===== config.mk =====
export PLATFORM = asap7
export DESIGN_NAME = seq_bin2bcd
export DESIGN_NICKNAME = d
export VERILOG_FILES = /design/src/rtl/seq_bin2bcd.sv
export SDC_FILE = /design/constraint.sdc
export NUM_CORES = 1
export LEC_CHECK = 0
export ABC_AREA = 1
export BUFFER_PORTS_ARGS = -buffer_cell BUFx2_ASAP7_75t_R
export CAP_MARGIN = 20
export CORE_UTILIZATION = 55
export CORNER = TC
export DETAILED_ROUTE_END_ITERATION = 12
export PLACE_DENSITY = 0.8
export SETUP_SLACK_MARGIN = 30.0
export SLEW_MARGIN = 40
export SYNTH_ARGS = -nofsm -noshare
export SYNTH_HDL_FRONTEND = slang
export SYNTH_SLANG_ARGS = --single-unit

===== constraint.sdc =====
# times in ps, capacitances in fF
create_clock -name clk_i -period 610 [get_ports clk_i]
set_input_delay 152.5 -clock clk_i [delete_from_list [all_inputs] [get_ports clk_i]]
set_output_delay 152.5 -clock clk_i [all_outputs]
set_load 5 [all_outputs]

===== src/rtl/seq_bin2bcd.sv =====
// rtl/seq_bin2bcd.sv - iterative double-dabble binary to packed BCD converter
module seq_bin2bcd #(
   parameter int BIN_W  = 16,
   parameter int DIGITS = 5
) (
   input  logic                  clk_i,
   input  logic                  rst_ni,
   input  logic                  start_i,
   input  logic [BIN_W-1:0]      bin_i,
   output logic                  busy_o,
   output logic                  done_o,
   output logic                  valid_o,
   output logic [4*DIGITS-1:0]   bcd_o,
   output logic [DIGITS-1:0]     blank_o
);

   function automatic longint unsigned pow10(input int n);
      longint unsigned p;
      p = 1;
      for (int i = 0; i < n; i++) p = p * 10;
      return p;
   endfunction

   localparam int              SCR_W = 4 * DIGITS;
   localparam int              CNT_W = $clog2(BIN_W);
   localparam longint unsigned MAX_V = (64'd1 << BIN_W) - 64'd1;
   localparam logic [CNT_W-1:0] LAST = CNT_W'(BIN_W - 1);
   localparam logic [DIGITS-1:0] BLANK_RST = {{(DIGITS-1){1'b1}}, 1'b0};

   if (BIN_W < 4 || BIN_W > 32) begin : g_bad_bin_w
      $fatal(1, "seq_bin2bcd: BIN_W must be within 4..32");
   end
   if (pow10(DIGITS) <= MAX_V) begin : g_bad_digits
      $fatal(1, "seq_bin2bcd: DIGITS too small for BIN_W");
   end

   typedef enum logic {IDLE, SHIFT} state_t;

   state_t            state_q, state_d;
   logic [CNT_W-1:0]  cnt_q;
   logic [BIN_W-1:0]  shreg_q;
   logic [SCR_W-1:0]  scr_q;
   logic [SCR_W-1:0]  corr;
   logic [SCR_W-1:0]  scr_nxt;
   logic [DIGITS-1:0] blank_nxt;
   logic              last_iter;

   assign last_iter = (state_q == SHIFT) && (cnt_q == LAST);

   always_ff @(posedge clk_i or negedge rst_ni) begin
      if (!rst_ni) state_q <= IDLE;
      else         state_q <= state_d;
   end

   always_comb begin
      state_d = state_q;
      case (state_q)
         IDLE:    if (start_i)   state_d = SHIFT;
         SHIFT:   if (last_iter) state_d = IDLE;
         default: state_d = IDLE;
      endcase
   end

   always_comb begin
      busy_o = (state_q == SHIFT);
   end

   // Add-3 correction per digit precedes the shift; digits never carry into each other.
   always_comb begin
      corr = scr_q;
      for (int n = 0; n < DIGITS; n++) begin
         if (scr_q[4*n +: 4] >= 4'd5) corr[4*n +: 4] = scr_q[4*n +: 4] + 4'd3;
      end
      scr_nxt = (corr << 1) | {{(SCR_W-1){1'b0}}, shreg_q[BIN_W-1]};
   end

   always_comb begin
      logic zero_run;
      zero_run  = 1'b1;
      blank_nxt = '0;
      for (int n = DIGITS - 1; n >= 1; n--) begin
         zero_run     = zero_run & (scr_nxt[4*n +: 4] == 4'd0);
         blank_nxt[n] = zero_run;
      end
   end

   always_ff @(posedge clk_i or negedge rst_ni) begin
      if (!rst_ni) begin
         cnt_q   <= '0;
         shreg_q <= '0;
         scr_q   <= '0;
         done_o  <= 1'b0;
         valid_o <= 1'b0;
         bcd_o   <= '0;
         blank_o <= BLANK_RST;
      end else begin
         done_o <= last_iter;
         if (state_q == IDLE) begin
            if (start_i) begin
               shreg_q <= bin_i;
               scr_q   <= '0;
               cnt_q   <= '0;
            end
         end else begin
            shreg_q <= shreg_q << 1;
            scr_q   <= scr_nxt;
            cnt_q   <= cnt_q + 1'b1;
         end
         // Visible outputs move only on the final iteration.
         if (last_iter) begin
            bcd_o   <= scr_nxt;
            blank_o <= blank_nxt;
            valid_o <= 1'b1;
         end
      end
   end

endmodule

===== asap7_excerpts/config.mk =====
# From asap7/config.mk (excerpt)
# A value set with ?= is a default, which the design's own settings replace.
export DONT_USE_CELLS          = *x1p*_ASAP7* *xp*_ASAP7*
export DONT_USE_CELLS          += SDF* ICG*
export IO_PLACER_H             ?= M4
export IO_PLACER_V             ?= M5
export MIN_ROUTING_LAYER       ?= M2
export MIN_CLK_ROUTING_LAYER   ?= M4
export MAX_ROUTING_LAYER       ?= M7

===== asap7_excerpts/tech.lef =====
# From asap7/lef/asap7_tech_1x_201209.lef (excerpt)
LAYER M1
  TYPE ROUTING ;
  DIRECTION VERTICAL ;
  PITCH 0.036 ;
  WIDTH 0.018 ;
END M1
LAYER M2
  TYPE ROUTING ;
  DIRECTION HORIZONTAL ;
  WIDTH 0.018 ;
  PITCH 0.045 0.036 ;
END M2
LAYER M3
  TYPE ROUTING ;
  DIRECTION VERTICAL ;
  PITCH 0.036 ;
  WIDTH 0.018 ;
END M3
LAYER M4
  TYPE ROUTING ;
  DIRECTION HORIZONTAL ;
  PITCH 0.048 ;
  WIDTH 0.024 ;
END M4
LAYER M5
  TYPE ROUTING ;
  DIRECTION VERTICAL ;
  PITCH 0.048 ;
  WIDTH 0.024 ;
END M5
LAYER M6
  TYPE ROUTING ;
  DIRECTION HORIZONTAL ;
  PITCH 0.064 ;
  WIDTH 0.032 ;
END M6
LAYER M7
  TYPE ROUTING ;
  DIRECTION VERTICAL ;
  PITCH 0.064 ;
  WIDTH 0.032 ;
  TYPE ROUTING ;
  DIRECTION VERTICAL ;
END M7
# From asap7/lef/asap7sc7p5t_28_R_1x_220121a.lef (excerpt)
SITE asap7sc7p5t
  CLASS CORE ;
  SIZE 0.054 BY 0.270 ;
END asap7sc7p5t

===== asap7_excerpts/setRC.tcl =====
# From asap7/setRC.tcl (excerpt)
# kohm/um and fF/um, for estimates until the routed wires are extracted.
set_layer_rc -layer M2 -resistance 4.62311E-02 -capacitance 1.84542E-01
set_layer_rc -layer M3 -resistance 3.63251E-02 -capacitance 1.53955E-01
set_layer_rc -layer M4 -resistance 2.03083E-02 -capacitance 1.89434E-01
set_layer_rc -layer M5 -resistance 1.93005E-02 -capacitance 1.71593E-01
set_layer_rc -layer M6 -resistance 1.18619E-02 -capacitance 1.76146E-01
set_layer_rc -layer M7 -resistance 1.25311E-02 -capacitance 1.47030E-01
set_wire_rc -signal -resistance 3.23151E-02 -capacitance 1.73323E-01
set_wire_rc -clock -resistance 5.13971E-02 -capacitance 1.44549E-01

===== asap7_excerpts/cells.lib =====
/* Excerpt of the cell library that the flow read, with its values unchanged. Cells: for some kinds
   of gate, the type with the most instances after synthesis. It also covers part of the worst setup
   path after synthesis. Delay tables are given for some arcs of that path, cut to the rows and
   columns near its slews and loads. Of an arc's conditions, only those that set its delay on the
   path are kept. Units and nominal conditions, the same in each file, are given once. Other cells,
   attributes and tables are omitted. */
/* asap7/lib/NLDM/asap7sc7p5t_AO_RVT_TT_nldm_211120.lib.gz */
library (asap7sc7p5t_AO_RVT_TT_nldm_211120) {
  delay_model : table_lookup;
  capacitive_load_unit (1,ff);
  leakage_power_unit : "1pW";
  time_unit : "1ps";
  voltage_unit : "1V";
  nom_temperature : 25;
  nom_voltage : 0.7;
  operating_conditions (PVT_0P7V_25C) {
    process : 1;
    temperature : 25;
    voltage : 0.7;
  }
  cell (AO21x1_ASAP7_75t_R) {
    area : 0.08748;
    leakage_power () {
      value : 121.333;
    }
    pin (Y) {
      direction : output;
      function : "(A1 * A2) + (B)";
    }
    pin (A1) {
      direction : input;
      capacitance : 0.556025;
    }
    pin (A2) {
      direction : input;
      capacitance : 0.57002;
    }
    pin (B) {
      direction : input;
      capacitance : 0.570737;
    }
  }
}
/* asap7/lib/NLDM/asap7sc7p5t_INVBUF_RVT_TT_nldm_220122.lib.gz */
library (asap7sc7p5t_INVBUF_RVT_TT_nldm_211120) {
  lu_table_template (delay_template_7x7_x1) {
    variable_1 : input_net_transition;
    variable_2 : total_output_net_capacitance;
  }
  cell (BUFx3_ASAP7_75t_R) {
    area : 0.08748;
    pin (Y) {
      direction : output;
      function : "A";
      timing () {
        related_pin : "A";
        timing_sense : positive_unate;
        timing_type : combinational;
        cell_fall (delay_template_7x7_x1) {
          index_1 ("10, 20, 40");
          index_2 ("2.88, 5.76, 11.52");
          values ( \
            "20.5664, 24.3236, 30.9962", \
            "24.2364, 27.9728, 34.4761", \
            "30.5576, 34.4179, 41.1153" \
          );
        }
      }
    }
    pin (A) {
      direction : input;
      capacitance : 0.62959;
    }
  }
  cell (INVx1_ASAP7_75t_R) {
    area : 0.04374;
    leakage_power () {
      value : 51.1588;
    }
    pin (Y) {
      direction : output;
      function : "!A";
      timing () {
        related_pin : "A";
        timing_sense : negative_unate;
        timing_type : combinational;
        cell_fall (delay_template_7x7_x1) {
          index_1 ("10, 20, 40, 80");
          index_2 ("2.88, 5.76");
          values ( \
            "14.8368, 24.1492", \
            "18.4017, 27.697", \
            "24.5832, 35.049", \
            "33.1966, 47.1425" \
          );
        }
      }
    }
    pin (A) {
      direction : input;
      capacitance : 0.619928;
    }
  }
}
/* asap7/lib/NLDM/asap7sc7p5t_OA_RVT_TT_nldm_211120.lib.gz */
library (asap7sc7p5t_OA_RVT_TT_nldm_211120) {
  lu_table_template (delay_template_7x7_x1) {
    variable_1 : input_net_transition;
    variable_2 : total_output_net_capacitance;
  }
  cell (OAI22x1_ASAP7_75t_R) {
    area : 0.1458;
    pin (Y) {
      direction : output;
      function : "(!A1 * !A2) + (!B1 * !B2)";
      timing () {
        related_pin : "B2";
        timing_sense : negative_unate;
        timing_type : combinational;
        when : "(A1 * A2 * !B1)";
        cell_rise (delay_template_7x7_x1) {
          index_1 ("20, 40");
          index_2 ("0.72, 1.44");
          values ( \
            "16.9102, 19.8147", \
            "22.0089, 25.7344" \
          );
        }
      }
    }
    pin (A1) {
      direction : input;
      capacitance : 1.07027;
    }
    pin (A2) {
      direction : input;
      capacitance : 1.2082;
    }
    pin (B1) {
      direction : input;
      capacitance : 0.978748;
    }
    pin (B2) {
      direction : input;
      capacitance : 1.12179;
    }
  }
}
/* asap7/lib/NLDM/asap7sc7p5t_SEQ_RVT_TT_nldm_220123.lib */
library (asap7sc7p5t_SEQ_RVT_TT_nldm_220123) {
  cell (DFFASRHQNx1_ASAP7_75t_R) {
    area : 0.37908;
    leakage_power () {
      value : 288.555;
    }
    pin (QN) {
      direction : output;
      function : "IQN";
    }
    pin (CLK) {
      direction : input;
      capacitance : 0.462899;
    }
    pin (D) {
      direction : input;
      capacitance : 0.561679;
    }
    pin (RESETN) {
      direction : input;
      capacitance : 0.73979;
    }
    pin (SETN) {
      direction : input;
      capacitance : 1.07945;
    }
    ff (IQN,IQNN) {
      clear : "!SETN";
      clocked_on : "CLK";
      next_state : "!D";
      preset : "!RESETN";
    }
  }
}
/* asap7/lib/NLDM/asap7sc7p5t_SIMPLE_RVT_TT_nldm_211120.lib.gz */
library (asap7sc7p5t_SIMPLE_RVT_TT_nldm_211120) {
  lu_table_template (delay_template_7x7_x1) {
    variable_1 : input_net_transition;
    variable_2 : total_output_net_capacitance;
  }
  cell (NOR2x1_ASAP7_75t_R) {
    area : 0.08748;
    leakage_power () {
      value : 82.0628;
    }
    pin (Y) {
      direction : output;
      function : "(!A * !B)";
      timing () {
        related_pin : "A";
        timing_sense : negative_unate;
        timing_type : combinational;
        cell_rise (delay_template_7x7_x1) {
          index_1 ("5, 10");
          index_2 ("2.88, 5.76");
          values ( \
            "18.0219, 29.2492", \
            "19.6124, 30.8605" \
          );
        }
      }
    }
    pin (A) {
      direction : input;
      capacitance : 1.00136;
    }
    pin (B) {
      direction : input;
      capacitance : 1.01718;
    }
  }
}

; ---- Cells and area after synthesis, for the excerpt's cell types
[synth_cell_usage]
columns = lib_cell, n, area_um2
row1 = INVx1, 69, 3.018
row2 = DFFASRHQNx1, 67, 25.398
row3 = NOR2x1, 45, 3.937
row4 = AO21x1, 23, 2.012
row5 = OAI22x1, 14, 2.041
row6 = BUFx3, 6, 0.525
row7 = other types (29), 103, 12.480
row8 = all cells, 327, 49.412

; ---- Cell delays on the worst setup path before layout
; OpenSTA, ideal clock, no wires.
[synth_launch]
path_kind = input-to-reg
input_arrival_ps = 152.5
[synth_arcs]
columns = lib_cell, arc, edges, in_slew_ps, load_cap_fF, cell_delay_ps
row1 = NOR2x1, A -> Y, fall -> rise, 0.0, 3.86, 20.3
row2 = INVx1, A -> Y, rise -> fall, 39.3, 4.96, 31.9
row3 = BUFx3, A -> Y, fall -> fall, 39.9, 11.03, 40.5
row4 = OAI22x1, B2 -> Y, fall -> rise, 29.4, 0.56, 18.6
[synth_path_end]
arrival_ps = 263.7
t_required_ps = 582.2
slack_ps = 318.4

==> metrics <==
status=complete, no violations; first-pass GRT wire length=1340 microns; Worst Path Arrival=407 ps; most numerous cell in the Yosys netlist=INVx1; largest cells by area after synthesis=DFFASRHQNx1 51%, NOR2x1 8.0%, INVx1 6.1%; Longest Clk Path Bufs=2; setup bufs post-CTS=0; Worst Hold Path EP=valid_o$_DFFE_PN0P_; WL final=797 microns; max-cap violations=0; final core utilization=67.0%; ratio of cells with drive above 1 in the final layout=21.8%; Avg Cell Area, Syn=0.151 sq um; fillcell total=464; Commonest cells post-synth=69 x INVx1, 67 x DFFASRHQNx1, 45 x NOR2x1; flop2flop setup slack=246 ps; area leader, netlist=DFFASRHQNx1; Die Y-Extent=11.5 microns; CTS Sinks=67; WL per Instance=1.57 microns; Clk pwr share=12.0%; clk_skew=6.27 ps; Rel. slew slack=43.9%; TritonCTS clock tree=built; Top FF cell, synth=DFFASRHQNx1; vias per cell=6.30; asr flop ratio synth=100%; cts bufs inserted=9; Critical Path Fanout Max=26; Power Density=12,400 mW/mm^2; Flop pwr share=35.8%; Hold/Removal Path Class=reg2reg; DP Wirelength=589 microns; Final nets=456; fin cells=509; vias in the first global route=2,945; Final Max Slew Viols=0; placed insts=494; Tot GR Track Use=7.61%; Ys Warns=1; hold_sp=valid_o$_DFFE_PN0P_; Net Switching=319 uW; Starting Density=57.0%; Netlist cell types=35; Post-Synthesis Cells=327; actual slew at the worst max-slew pin=180 ps; crit path time final=364 ps; vias after detailed routing=3,206; H-tree levels=3; core footprint=86.8 sq um; Internal=404 uW; Die ar.=132 sq um; area grow syn2layout=17.6%; worst skew pair latency=62 ps; Leakage Power=34.1 nW; Synth Cell Area=49.4 sq um; post-CTS sizing=0; Final Cycle Share=59.7%; Worst Hold Depth=1; Final Hold Viols=0; Chip Width=11.5 microns; hold_buf cts=0; RSZ-0062 raised after global routing=false; reg2reg start=busy_o$_DFF_PN0_; Design Power=722 uW; Achievable Freq=2.75 GHz; grt total ovfl=0; Worst R2R End=cnt_q[0]$_DFFE_PN0P_; crit start category=input port; synthesized flop and latch total=67; # setup viols final=0; FP Rows=34; post-route ant nets=0; Clock transition at path regs=32 ps; CTS Root Cell=BUFx2; DRC viols=0; Sw Share=44.1%; Register-to-Register Path Depth=5; IO Count=47; Peak VDD IR=3.29 mV; port bufs=45; largest net degree at the start of global routing=30; DR iter-0 viols=124; top cell type's share of synthesized area=51.4%; Gate power share=52.2%; gpl congestion=0.543; final setup TNS=0 ps; ant diodes=0; CP required=653 ps; kind of critical path=in2reg; sequential fraction of the synthesis area=51.4%; Setup crit end kind=flop; DRT Pass-1 Iters=4
[kinds of logic (layout without fill, tap and decap cells)]
family / Yosys count / count (layout) / synth area share, %
and+or+nand+nor: 75 / 75 / 14.7
AOI/OAI and AO/OA: 87 / 87 / 21.0
buffers and inverters: 87 / 135 / 9.74
DFF: 67 / 67 / 51.4
other: 2 / 68 / 0.177
xor gates and xnor gates: 9 / 9 / 2.92
[sequential cells by signal, summed over array words and instances (netlist names)]
register and flops:
bcd_o 20, valid_o 1, cnt_q 4, busy_o 1
done_o 1, scr_q 20, blank_o 4, shreg_q 16
[stage by stage]
step                setup slack (ps)  instance area (sq um)  hold WS [ps]
floorplan                        318                   52.3          53.8
global placement                 190                   56.1          55.6
detailed placement               187                   56.5          56.2
CTS                              247                   58.1          55.1
global route                     230                   58.1          56.5
finish                           246                   58.1          54.7
[per-layer routing]
layer | GRT usage, % | routed length [microns] | share of wire, %
M7 | 0 | 0 | 0
M6 | 0 | 0 | 0
M5 | 2.99 | 33 | 4.1
M4 | 2.13 | 60 | 7.5
M3 | 15.0 | 408 | 51
M2 | 17.3 | 294 | 37
[layout by cell type, fill, tap and decap left out]
master,instances
AOI22x1,1
OA22x2,2
NAND3x1,1
OA211x2,2
AO22x1,6
BUFx2,56
AND2x4,1
XOR2x2,7
BUFx3,2
OA21x2,3
TIEHIx1,67
OAI21x1,5
AOI21x1,9
INVx1,69
INVx2,1
NOR2x2,2
NOR2x1,45
NAND2x2,1
NAND2x1,17
INVx5,1
DFFASRHQNx1,67
NOR3x2,1
AO21x1,23
TIELOx1,1
BUFx10,5
XNOR2x2,2
AO21x2,4
AO32x1,3
AO221x1,15
BUFx8,1
AND3x1,2
AND2x2,4
NAND3x2,1
OAI22x1,14
[power by group through the flow]
stage / clock network, mW / registers, mW / logic (mW)
after floorplan: 0 / 0.251 / 0.343
after global placement: 0 / 0.261 / 0.371
after detailed placement: 0 / 0.262 / 0.377
after CTS: 0.0873 / 0.258 / 0.378
after global routing: 0.0916 / 0.262 / 0.395
final: 0.0868 / 0.259 / 0.377
[critical path, stage by stage]
cell and delay (ps):
BUFx2 18, NOR2x1 72, INVx1 110, NOR2x1 25, AO21x1 21
[area by class of cell]
| class | instances | area, sq um | area share, % |
|---|---|---|---|
| Tie cell | 68 | 2.97 | 5.12 |
| Multi-Input combinational cell | 171 | 19.1 | 32.9 |
| Sequential cell | 67 | 25.4 | 43.7 |
| Timing Repair Buffer | 49 | 3.86 | 6.65 |
| Tap cell | 68 | 1.98 | 3.41 |
| Inverter | 71 | 3.18 | 5.47 |
| Clock buffer | 15 | 1.59 | 2.74 |
[how the worst max path moves through the flow]
| stage | from | endpoint | slack [ps] |
|---|---|---|---|
| 2_1_floorplan | start_i | scr_q[10]$_DFFE_PN0P_ | 318 |
| 5_1_grt | busy_o$_DFF_PN0_ | scr_q[5]$_DFFE_PN0P_ | 230 |
| 3_5_place_dp | start_i | cnt_q[0]$_DFFE_PN0P_ | 187 |
| 6_report | start_i | cnt_q[0]$_DFFE_PN0P_ | 246 |
| 3_3_place_gp | start_i | cnt_q[0]$_DFFE_PN0P_ | 190 |
| 4_1_cts | busy_o$_DFF_PN0_ | busy_o | 247 |
Power figures use the tool's default switching activity.
